File: src/rtl/player_proj_collider.sv
// Player projectile vs. enemy formation collision scanner.
// Snapshots positions on a frame pulse, then tests one (projectile, enemy) pair per clock.
module player_proj_collider #(
  parameter int ROWS      = 3,
  parameter int COLS      = 8,
  parameter int IDX_W     = 5,
  parameter int ENEMY_W   = 32,
  parameter int ENEMY_H   = 24,
  parameter int SPACING_X = 48,
  parameter int SPACING_Y = 32,
  parameter int PROJ_W    = 4,
  parameter int PROJ_H    = 8,
  parameter int INACT_Y   = 0
) (
  input  logic                 clk,
  input  logic                 rst,
  input  logic                 pulse_frame,
  input  logic [9:0]           proj1X,
  input  logic [9:0]           proj2X,
  input  logic [9:0]           proj3X,
  input  logic [8:0]           proj1Y,
  input  logic [8:0]           proj2Y,
  input  logic [8:0]           proj3Y,
  input  logic [9:0]           formX,
  input  logic [8:0]           formY,
  input  logic [ROWS*COLS-1:0] aliveMask,
  output logic                 projHit,
  output logic [1:0]           collidedProj,
  output logic                 enemyHit,
  output logic [IDX_W-1:0]     enemyIdx,
  output logic                 busy,
  output logic                 scanDone
);

  localparam int N     = ROWS * COLS;
  localparam int COL_W = (COLS > 1) ? $clog2(COLS) : 1;
  localparam logic [COL_W-1:0] LAST_COL = COL_W'(COLS - 1);
  localparam logic [IDX_W-1:0] LAST_IDX = IDX_W'(N - 1);

  localparam logic [1:0] S_IDLE = 2'd0;
  localparam logic [1:0] S_SCAN = 2'd1;
  localparam logic [1:0] S_DONE = 2'd2;

  logic [1:0]       state_q, state_d;
  logic [1:0]       p_q, p_d;
  logic [COL_W-1:0] col_q, col_d;
  logic [IDX_W-1:0] idx_q, idx_d;
  logic [10:0]      ex_q, ex_d;
  logic [9:0]       ey_q, ey_d;
  logic [N-1:0]     kill_q, kill_d;
  logic             projHit_d, enemyHit_d, busy_d, scanDone_d;
  logic [1:0]       collidedProj_d;
  logic [IDX_W-1:0] enemyIdx_d;

  logic [9:0] px1_q, px2_q, px3_q, fx_q;
  logic [8:0] py1_q, py2_q, py3_q, fy_q;

  logic [10:0] curX;
  logic [9:0]  curY;
  logic        active, hit, advance;

  always_comb begin
    case (p_q)
      2'd1:    begin curX = {1'b0, px1_q}; curY = {1'b0, py1_q}; end
      2'd2:    begin curX = {1'b0, px2_q}; curY = {1'b0, py2_q}; end
      default: begin curX = {1'b0, px3_q}; curY = {1'b0, py3_q}; end
    endcase
  end

  // Widened compares: the right/bottom edge sums must never wrap.
  assign active = (curY != 10'(INACT_Y));
  assign hit    = kill_q[idx_q] && active
                  && (curX < ex_q + 11'(ENEMY_W)) && (ex_q < curX + 11'(PROJ_W))
                  && (curY < ey_q + 10'(ENEMY_H)) && (ey_q < curY + 10'(PROJ_H));

  always_comb begin
    state_d        = state_q;
    p_d            = p_q;
    col_d          = col_q;
    idx_d          = idx_q;
    ex_d           = ex_q;
    ey_d           = ey_q;
    kill_d         = kill_q;
    projHit_d      = 1'b0;
    enemyHit_d     = 1'b0;
    scanDone_d     = 1'b0;
    busy_d         = busy;
    collidedProj_d = collidedProj;
    enemyIdx_d     = enemyIdx;
    advance        = 1'b0;

    case (state_q)
      S_IDLE: begin
        if (pulse_frame) begin
          state_d = S_SCAN;
          busy_d  = 1'b1;
          p_d     = 2'd1;
          col_d   = '0;
          idx_d   = '0;
          ex_d    = {1'b0, formX};
          ey_d    = {1'b0, formY};
          kill_d  = aliveMask;
        end
      end
      S_SCAN: begin
        if (!active) begin
          advance = 1'b1;
        end else if (hit) begin
          projHit_d      = 1'b1;
          enemyHit_d     = 1'b1;
          collidedProj_d = p_q;
          enemyIdx_d     = idx_q;
          kill_d[idx_q]  = 1'b0;
          advance        = 1'b1;
        end else if (idx_q == LAST_IDX) begin
          advance = 1'b1;
        end else if (col_q == LAST_COL) begin
          col_d = '0;
          idx_d = idx_q + 1'b1;
          ex_d  = {1'b0, fx_q};
          ey_d  = ey_q + 10'(SPACING_Y);
        end else begin
          col_d = col_q + 1'b1;
          idx_d = idx_q + 1'b1;
          ex_d  = ex_q + 11'(SPACING_X);
        end
      end
      S_DONE: begin
        scanDone_d = 1'b1;
        state_d    = S_IDLE;
      end
      default: state_d = S_IDLE;
    endcase

    // Leaving the current projectile: restart the enemy walk or finish the scan.
    if (advance) begin
      if (p_q == 2'd3) begin
        state_d = S_DONE;
        busy_d  = 1'b0;
      end else begin
        p_d   = p_q + 2'd1;
        col_d = '0;
        idx_d = '0;
        ex_d  = {1'b0, fx_q};
        ey_d  = {1'b0, fy_q};
      end
    end
  end

  always_ff @(posedge clk or posedge rst) begin
    if (rst) begin
      state_q      <= S_IDLE;
      p_q          <= '0;
      col_q        <= '0;
      idx_q        <= '0;
      ex_q         <= '0;
      ey_q         <= '0;
      kill_q       <= '0;
      projHit      <= 1'b0;
      enemyHit     <= 1'b0;
      collidedProj <= '0;
      enemyIdx     <= '0;
      busy         <= 1'b0;
      scanDone     <= 1'b0;
    end else begin
      state_q      <= state_d;
      p_q          <= p_d;
      col_q        <= col_d;
      idx_q        <= idx_d;
      ex_q         <= ex_d;
      ey_q         <= ey_d;
      kill_q       <= kill_d;
      projHit      <= projHit_d;
      enemyHit     <= enemyHit_d;
      collidedProj <= collidedProj_d;
      enemyIdx     <= enemyIdx_d;
      busy         <= busy_d;
      scanDone     <= scanDone_d;
    end
  end

  always_ff @(posedge clk or posedge rst) begin
    if (rst) begin
      px1_q <= '0; px2_q <= '0; px3_q <= '0; fx_q <= '0;
      py1_q <= '0; py2_q <= '0; py3_q <= '0; fy_q <= '0;
    end else if (state_q == S_IDLE && pulse_frame) begin
      px1_q <= proj1X; px2_q <= proj2X; px3_q <= proj3X; fx_q <= formX;
      py1_q <= proj1Y; py2_q <= proj2Y; py3_q <= proj3Y; fy_q <= formY;
    end
  end

endmodule

File: config.mk
export PLATFORM = asap7
export DESIGN_NAME = player_proj_collider
export DESIGN_NICKNAME = d
export VERILOG_FILES = /design/src/rtl/player_proj_collider.sv
export SDC_FILE = /design/constraint.sdc
export NUM_CORES = 1
export LEC_CHECK = 0
export ABC_AREA = 1
export BUFFER_PORTS_ARGS = -buffer_cell BUFx2_ASAP7_75t_R
export CORE_UTILIZATION = 42
export CORNER = BC
export DETAILED_ROUTE_END_ITERATION = 8
export GPL_TIMING_DRIVEN = 0
export PLACE_DENSITY = 0.58
export SLEW_MARGIN = 30
export SYNTH_ARGS = -nofsm -noshare
export SYNTH_HDL_FRONTEND = slang
export SYNTH_SLANG_ARGS = --single-unit
File: constraint.sdc
# times in ps, capacitances in fF
create_clock -name clk -period 1101 [get_ports clk]
set_clock_uncertainty 20 [all_clocks]
set_input_delay 110.1 -clock clk [delete_from_list [all_inputs] [get_ports clk]]
set_output_delay 110.1 -clock clk [all_outputs]
set_load 0.5 [all_outputs]
* Word-level counts from Yosys, hierarchy flattened *
Index checks and enable logic that the tools add are counted.

storage, ports and cells
  bits in registers = 143
  input port bits = 103
  output and inout port bits = 11
  logic and storage cells = 120

operators by class
  add/subtract/negate cells = 9
  $lt $le $gt $ge = 6
  eq/ne operators = 10
  multiplexer cells = 61
  bitwise operators = 2
  reductions and logical operators = 12

operators by type and width
  operator               number
  $mux 11                7
  $mux 24                3
  $mux 10                7
  $pmux 24 s2            1
  $pmux 10 s2            2
  $mux 5                 6
  $and 24x24->24         1
  $not 24->24            1
  $add 11x6->11 const B  2
  $lt 11x11->1           2
  $pmux 11 s2            1
  $mux 3                 7
  $lt 10x10->1           2
  $pmux 9 s2             1
  $mux 1                 14
  $mux 2                 7
  $add 11x3->11 const B  1
  $add 10x4->10 const B  1
  $add 10x5->10 const B  1
  $add 10x6->10 const B  1
  $pmux 5 s2             1
  $reduce_bool 10->1     1
  $logic_and 1x1->1      7
  $eq 2x2->1 const B     3
  17 further kinds       20

* Longest topological paths before layout *
Gate-level depths: netlist of run 1.

  word-level depth = 13
  gate-level depth with buffers = 25

* Worst setup path after synthesis of run 1 *
OpenSTA, ideal clock, no wires.

  path type = reg2reg
  start = reg p_q[1]
  end = reg ey_q[0]
  setup time = 14.9 ps
  data arrival time = 369.0 ps
  data required time = 1066.1 ps
  slack = 697.1 ps
  cell stages (with the launch flop) = 22
  period minus slack after synthesis = 403.9 ps
  cell sequence = DFFASRHQNx1 > BUFx6f > INVx3 > BUFx12f > NOR2x2 > AOI22x1 > NAND2x1 > INVx3 > NOR3x2 > NAND3x2 > XOR2x2 > INVx1 > NOR2x1 > NAND2x1 > NAND2x1 > NOR2x1 > AOI21x1 > NOR2x2 > NAND2x2 > BUFx6f > NAND3x1 > NAND2x2

on the way
  longest elaborated chain between the ends = 13
  elaborated cells between the ends (all ways) = 25
  those cells by class = 2 x add/sub; 4 x order compare; 3 x eq/ne; 10 x mux; 6 x reduce/logical

RTL lines
  what                                                                    RTL line  text
  start, declared                                                         45        logic [1:0] p_q, p_d;
  start signal, assigned                                                  167       p_q <= p_d;
  parallel branches: the longest is 12 deep, another holds $add 11x3->11  n/a
  $mux 10 *                                                               136       if (advance) begin
  end signal, assigned                                                    171       ey_q <= ey_d;
  end, declared                                                           49        logic [9:0] ey_q, ey_d;

Mark *: on every way between the ends.
A chain may end at the register's enable or synchronous reset.

* Worst setup path after layout of run 1 *
  start = reg p_q[1]
  end = reg ex_q[8]

on the way
  longest elaborated chain between the ends = 13
  elaborated cells between the ends (all ways) = 25
  those cells by class = 2 x add/sub; 4 x order compare; 3 x eq/ne; 10 x mux; 6 x reduce/logical

RTL lines
  what                                                                    RTL line  text
  parallel branches: the longest is 12 deep, another holds $add 11x3->11  n/a
  $mux 11 *                                                               136
  via ex_d[8]                                                             48        logic [10:0] ex_q, ex_d;
  end signal, assigned                                                    156       ex_q <= '0;
  end signal, assigned                                                    170       ex_q <= ex_d;
  end, declared                                                           48

Mark *: on every way through the listed nets, which the timed path passes.

==> results of run 1 <==
==> kinds of logic after synthesis <==
kind of cell / after synthesis
flops: 143
fa+ha+maj: 1
other cells: 1
xor+xnor: 29
buf+inv: 241
compound gates: 368
simple gates: 516
==> layout make-up <==
class	count	area (um^2)	share of cell area
plain buffers	68	6.58	0.0347
clock buffers	20	3.91	0.0206
clock inverters	12	1.40	0.00738
inverters	173	7.80	0.0411
multi-input cells	914	95.9	0.505
flip-flops and latches	143	54.2	0.286
well taps	144	4.20	0.0221
tie cells	143	6.25	0.0330
repair buffers	117	9.52	0.0502
==> state kept, by name (all words and copies together) (netlist names), 3 cells and up <==
register,flops
px2_q,10
fx_q,10
ey_q,10
ex_q,11
enemyIdx,5
idx_q,5
col_q,3
kill_q,24
py2_q,9
px1_q,10
fy_q,9
py3_q,9
py1_q,9
px3_q,10
==> worst paths after layout <==
kind / start / end / slack (ps) / cells past startpoint
worst min register to register: busy / busy / 20 / 1
worst max-delay path: p_q[1] / ex_q[8] / 644 / 20
worst max register to register: p_q[1] / ex_q[8] / 644 / 20
worst min-delay path: busy / busy / 20 / 1
min in group asynchronous: rst / fy_q[3] / 34 / 2
max in group asynchronous: rst / ex_q[7] / 946 / 4
==> cell usage after synthesis, types with 3 or more instances <==
cell / number / share of area
AND2x2_ASAP7_75t_R: 29 / 0.015
AND3x1_ASAP7_75t_R: 30 / 0.016
AO21x1_ASAP7_75t_R: 161 / 0.086
AO21x2_ASAP7_75t_R: 7 / 0.0043
AO22x1_ASAP7_75t_R: 7 / 0.0056
AOI21x1_ASAP7_75t_R: 68 / 0.048
AOI22x1_ASAP7_75t_R: 12 / 0.011
BUFx12f_ASAP7_75t_R: 4 / 0.0064
BUFx2_ASAP7_75t_R: 47 / 0.021
BUFx3_ASAP7_75t_R: 5 / 0.0027
BUFx4f_ASAP7_75t_R: 3 / 0.0021
BUFx6f_ASAP7_75t_R: 9 / 0.0080
DFFASRHQNx1_ASAP7_75t_R: 143 / 0.33
INVx1_ASAP7_75t_R: 166 / 0.044
INVx3_ASAP7_75t_R: 3 / 0.0013
NAND2x1_ASAP7_75t_R: 139 / 0.074
NAND2x2_ASAP7_75t_R: 16 / 0.014
NAND3x1_ASAP7_75t_R: 36 / 0.035
NAND3x2_ASAP7_75t_R: 6 / 0.011
NOR2x1_ASAP7_75t_R: 217 / 0.12
NOR2x2_ASAP7_75t_R: 16 / 0.014
NOR3x1_ASAP7_75t_R: 19 / 0.019
OA211x2_ASAP7_75t_R: 6 / 0.0043
OA21x2_ASAP7_75t_R: 25 / 0.016
OAI21x1_ASAP7_75t_R: 76 / 0.054
OAI22x1_ASAP7_75t_R: 4 / 0.0035
XOR2x2_ASAP7_75t_R: 26 / 0.025
==> per-layer routing <==
| metal | part of all wire | track usage |
|---|---|---|
| M2 | 0.42 | 0.236 |
| M3 | 0.49 | 0.202 |
| M4 | 0.071 | 0.0232 |
| M5 | 0.019 | 0.0195 |
| M6 | 0 | 0 |
| M7 | 0 | 0 |
==> stage by stage <==
stage,util,instance area [um^2],std cells,hold slack (ps)
floorplan,-,171,1441,18.2
global placement,0.478,183,1698,19.6
detailed placement,0.481,184,1702,20.0
CTS,0.495,190,1734,20.3
global route,0.495,190,1734,21.7
finish,0.495,190,1734,19.7
==> critical path, cell delays in order, from the launching register on <==
cell                     delay [ps]
DFFASRHQNx1_ASAP7_75t_R          44
BUFx6f_ASAP7_75t_R               18
XNOR2x2_ASAP7_75t_R              32
BUFx6f_ASAP7_75t_R               22
NAND2x1_ASAP7_75t_R              11
NAND3x1_ASAP7_75t_R              31
NOR2x1_ASAP7_75t_R               21
NAND3x1_ASAP7_75t_R              13
NOR2x1_ASAP7_75t_R               25
INVx2_ASAP7_75t_R                16
OAI21x1_ASAP7_75t_R              11
NOR2x1_ASAP7_75t_R               10
NAND2x1_ASAP7_75t_R               8
NOR3x1_ASAP7_75t_R               15
NAND2x2_ASAP7_75t_R              12
OAI21x1_ASAP7_75t_R              31
AND3x1_ASAP7_75t_R               27
BUFx4f_ASAP7_75t_R               18
BUFx6f_ASAP7_75t_R               19
NAND2x1_ASAP7_75t_R              10
OAI21x1_ASAP7_75t_R               6
==> impl_summary.md, run 1 <==
Synthesis
The mapped cell area is 164 um^2. Of all flip-flops after synthesis, the portion carrying an async set or reset was 1.00. The share of synthesized cell area in and, or, nand and nor gates is 0.320.

The post-synthesis xor/xnor area fraction is 0.0284. Among all flip-flop cells after synthesis, the most frequent one is DFFASRHQNx1_ASAP7_75t_R. In this run the mean area of a mapped cell was 0.127 um^2.

For this run, the register share of the synthesized area comes to 0.330. For this run, the number of Yosys warnings is 1. Counting flops and latches in the post-synthesis netlist gives 143.

Synthesis produced a netlist whose cell count is 1,299. Of the total synthesized cell area, the portion taken by full adders, half adders and majority gates is 0.000798. The complex-gate fraction of the synthesized area is 0.233. After synthesis, the largest family of logic cells by area is simple AND/OR/NAND/NOR gates. Counting distinct cell types in the post-synthesis netlist gives 40.

Global routing
The global-route usage over all layers is 0.0989. Entering global routing, the biggest net connects 39 pins. The first-pass GRT wire length is 5.94 mm. For this run the aggregate overflow at the end of global routing stands at 0. The number of global-route vias before repair is 10,973.

Setup path
STA classifies the critical path endpoint as a flip-flop. The worst setup path is launched from a flip-flop. The critical path class is flip-flop to flip-flop. The peak fanout along the critical path is 10.

STA puts the critical path data required time at 1129 ps. The arrival time at the worst endpoint is 485 ps.

STA
At the pin with the least slew margin, the transition time is 91.9 ps. Headroom to the max-slew limit came out at 0.713. The share of the clock period used by the worst path after layout is 0.415. Once routing completed, OpenROAD measured the worst setup slack at 644 ps. The clock period could shrink to 457 ps. The sum of negative setup slack is 0 ps.

The count of final setup violators is 0. Setup repair after global routing left no endpoint under its margin. The achievable clock frequency is 2.19 GHz. The final-report hold violation count was 0. The number of max-slew violations in the final report came to 0.

Layout
The most common library cell in the layout ignoring fill and taps is NOR2x1_ASAP7_75t_R. Of the cells placed in the final design, the portion with a size suffix greater than 1 is 0.228. The repair_antennas step left the layout with diodes totalling 0.

Fill cells in the final layout number 2,185. The final-stage net count is 1,680. The synthesis-to-finish area growth is 15.4%. In the layout the commonest cells are NOR2x1_ASAP7_75t_R (217), INVx1_ASAP7_75t_R (165), BUFx2_ASAP7_75t_R (161), AO21x1_ASAP7_75t_R (161).

Clocking
The clock transition time at the flip-flop clock pins of the worst setup and hold paths is 16 ps. TritonCTS built the clock tree. After clock tree synthesis, the setup repair step added 0 buffers. CTS placed an instance of BUFx4_ASAP7_75t_R at the clock tree root. The count of clock tree sinks is 143. The number of buffers added by the clock tree synthesis step is 17. The maximum clock path buffer count is 2. The H-tree depth reported by CTS is 4. For the worst-skew pair, the clock arrives at the later sink with an insertion delay of 66 ps. The post-CTS resize count is 0. The number of hold buffers added after CTS is 0.

Drt
The average wire per cell in the routed design is 2.20 um. The wire length the detailed router placed on M2 is 1.59 mm. In this run, the number of DRC markers left after iteration 0 of detailed routing was 164. The detailed router placed 11,690 vias in this run. The vias per cell is 6.74. After detailed routing, the number of remaining DRC violations is 0. In the detailed route, the total length drawn on M3 is 1.87 mm.

The first detailed-routing pass took 4 iterations. The total routed wirelength is 3.81 mm. In this run the remaining antenna-violating nets after routing total 0. The routed design uses 269 um of M4 wire.

Job
Max-cap violations in this run came to 0.

Status
The run finished with clean final reports.

Placement
The wire-length estimate of the detail-placed layout is 3.01 mm. The number of buffers added on ports is 113. The placement-stage worst setup slack is 654 ps. The congestion estimate from routability-driven global placement came to 0.584.

Floorplan
The y dimension of the die is 21.8 um. The number of top-level design ports is 114. The die extent in x is 21.8 um. The area of the core is 383 um^2. The initialized floorplan defines 72 standard-cell rows. The die covers 475 um^2.

For this configuration, the core starts out at a cell density of 0.429.

Hold path
The worst min-delay path class is flip-flop to flip-flop.
Power of run 1 is not shown: default switching activity piles up to over one toggle a cycle in this logic, so the estimate is an artifact.
==> run 2, diff against run 1 <==
- PLACE_DENSITY: 0.58 -> 0.6
- clock period: 1101 -> 390 ps (I/O delays scaled with it)
==> impl_summary.md, run 2 (synthesized netlist as in run 1, its figures left out) <==
Placement
The congestion estimate from routability-driven global placement came to 0.566. In this run the tool buffered the top-level ports with 113 buffer cells. The placed standard-cell area is 186 um^2.

Detailed placement ended at an HPWL of 3.00 mm.

Global routing
The first global-routing pass estimated 6.76 mm of wire. Entering global routing, the biggest net connects 41 pins. Across every metal layer, demand over resource in global routing totals 0.112. In the global route stage, M4 resource usage came out at 0.0258. Summed over all layers, the global routing overflow is 0. The fraction of M3 tracks used by global routing is 0.235. The number of global-route vias before repair is 13,008. After global routing, the most crowded layer is M2. The fraction of M2 tracks used by global routing is 0.260.

STA
The share of the clock period used by the worst path after layout is 1.07. The slew at the pin closest to its max-slew limit is 106 ps. The final worst-path setup slack is -28.2 ps. The final-report hold violation count is 0. Derived from the worst setup path, the maximum achievable clock frequency is 2.39 GHz.

The routed design could run at a clock period as short as 418 ps. The relative slew slack is 0.670. Setup repair after global routing could not meet its margin everywhere. The sum of negative setup slack is -1230 ps. The final hold slack is 3.94 ps.

The number of max-slew violations in the final report is 0. The count of final setup violators is 64.

Drt
For this block, the routed nets add up to 4.31 mm of wire. Dividing the detail-routed via count by the number of cells gives 6.36. The number of iterations in the first detailed-routing pass is 4. The average wire per cell in the routed design is 2.01 um.

The count of nets left with antenna violations once routing finished came out at 0. The violation count after the first detailed-route iteration is 163. The detailed-route via count is 13,684.

After detailed routing, the number of remaining DRC violations is 0.

Status
The final reports fail on setup timing. The run finished, with violations left.

Floorplan
The effective utilization at floorplan is 0.429. The number of top-level design ports is 114. The die extent in x is 21.8 um. In this run the core area contains 72 standard-cell rows. In this run the vertical extent of the chip is 21.8 um. The area of the core is 383 um^2. The die area is 475 um^2.

Setup path
Data on the critical path arrives at its endpoint at 448 ps. The end of the worst register-to-register path is ey_q[0]. In this run the register-to-register setup slack is -28 ps.

The kind of capture point of the worst setup path is a flip-flop. The worst setup path startpoint is p_q[1]. The worst reg2reg path depth is 20.

Of all nets on the critical path, the largest fanout is 7. The launch instance of the worst register-to-register path is p_q[1]. At the worst endpoint, the required time is 420 ps.

The worst setup path endpoint is ey_q[0]. The worst setup path is launched from a flip-flop. The setup path with the least slack is of type flip-flop to flip-flop.

Layout
More flip-flops sit in one register than any other, and that register is kill_q. The most common library cell in the layout ignoring fill and taps is BUFx2_ASAP7_75t_R. The number of flip-flops in the largest register is 24. Once layout is done, the placed cells without fillers occupy 227 um^2.

Across the whole layout, storage elements account for 54.2 um^2. Summing all multi-input logic gate instances after layout gives 98.9 um^2. The largest registers in the layout are kill_q (24), ex_q (11). The number of fillers in the final layout is 2,108.

The synthesis-to-finish area growth is 37.8%. In the final design database the tool counted 2,097 nets. Leaving out fill and tap cells, the most frequent cells in the layout are BUFx2_ASAP7_75t_R (490), NOR2x1_ASAP7_75t_R (192), AO21x1_ASAP7_75t_R (161), INVx1_ASAP7_75t_R (159).

The fraction of final layout cells with drive strength greater than 1 is 0.415. The number of antenna diodes in the final layout is 0.

Hold path
The worst min-delay path class is primary input to flip-flop.

Clocking
The H-tree depth reported by CTS is 4. Clock tree synthesis inserted a total of 17 buffers. The longest clock path from root to sink contains 2 buffers. The cell at the root of the clock tree is BUFx4_ASAP7_75t_R.

The clock transition time at the flip-flop clock pins of the worst setup and hold paths is 13 ps. Clock latency on the worst-skew pair, taken at its later pin, is 66 ps. Clock tree synthesis found a total of 143 sinks. The clock tree from TritonCTS is done.

Job
Max-cap violations in this run came to 0.
[run 2: cell count changes in the layout (fill, tap and decap cells not counted), sizes merged]
cell   before  now
INV       184  182
NAND2     155  156
BUF       205  623
[run 2: routing by layer]
layer,vias up,wire [um]
M4,95,315
M3,654,2190
M6,0,5
M5,2,95
M2,7530,1700
M7,-,0
M1,5403,-
[run 2: final cells by class]
cell class,instances,area share
Multi-Input combinational cell,915,0.437
Sequential cell,143,0.239
Timing Repair Buffer,533,0.187
Inverter,173,0.0349
Buffer,68,0.0332
Tie cell,143,0.0276
Tap cell,144,0.0185
Clock buffer,22,0.0179
Clock inverter,10,0.00502
[run 2: worst min path at each step]
stage                  start       to  slack, ps  cells past startpoint
finish              formX[5]  fx_q[5]          4                      5
global route        formY[8]  fy_q[8]       -0.4                      5
CTS                 formY[3]  ey_q[3]        0.3                      6
detailed placement      busy     busy         20                      1
global placement        busy     busy         20                      1
floorplan               busy     busy         18                      1
[run 2: worst max-delay path, cell delays in order, from the launching register on]
cell                     delay, ps
DFFASRHQNx1_ASAP7_75t_R         43
BUFx6f_ASAP7_75t_R              17
XNOR2x2_ASAP7_75t_R             40
BUFx6f_ASAP7_75t_R              22
NAND2x2_ASAP7_75t_R              9
NAND2x2_ASAP7_75t_R             10
NAND2x2_ASAP7_75t_R             15
NOR3x2_ASAP7_75t_R              20
NAND3x2_ASAP7_75t_R             25
BUFx3_ASAP7_75t_R               19
NAND3x1_ASAP7_75t_R              7
AOI21x1_ASAP7_75t_R             15
NAND2x1_ASAP7_75t_R             11
NAND2x1_ASAP7_75t_R             12
NOR2x1_ASAP7_75t_R              13
AOI21x1_ASAP7_75t_R             16
NOR2x2_ASAP7_75t_R              17
NAND2x2_ASAP7_75t_R             19
BUFx6f_ASAP7_75t_R              20
NAND3x1_ASAP7_75t_R             11
NAND2x2_ASAP7_75t_R             10
[run 2: timing repair]
action | 4_1_cts | 5_1_grt
pin swaps | 38 | 35
endpoints found under the hold margin | 238 | 5
setup buffers | 54 | 26
hold buffers | 322 | 5
endpoints found under the setup margin | 64 | 65
gates cloned | 9 | 3
gates resized for setup | 55 | 27
[run 2: through the flow]
stage,setup WS [ps],cells,utilization
floorplan,-9.69,1441,-
global placement,-50.4,1698,0.482
detailed placement,-51.0,1702,0.485
CTS,-28.1,2119,0.581
global route,-43.1,2151,0.591
finish,-28.2,2151,0.591
Power of run 2 is left out for the same reason.
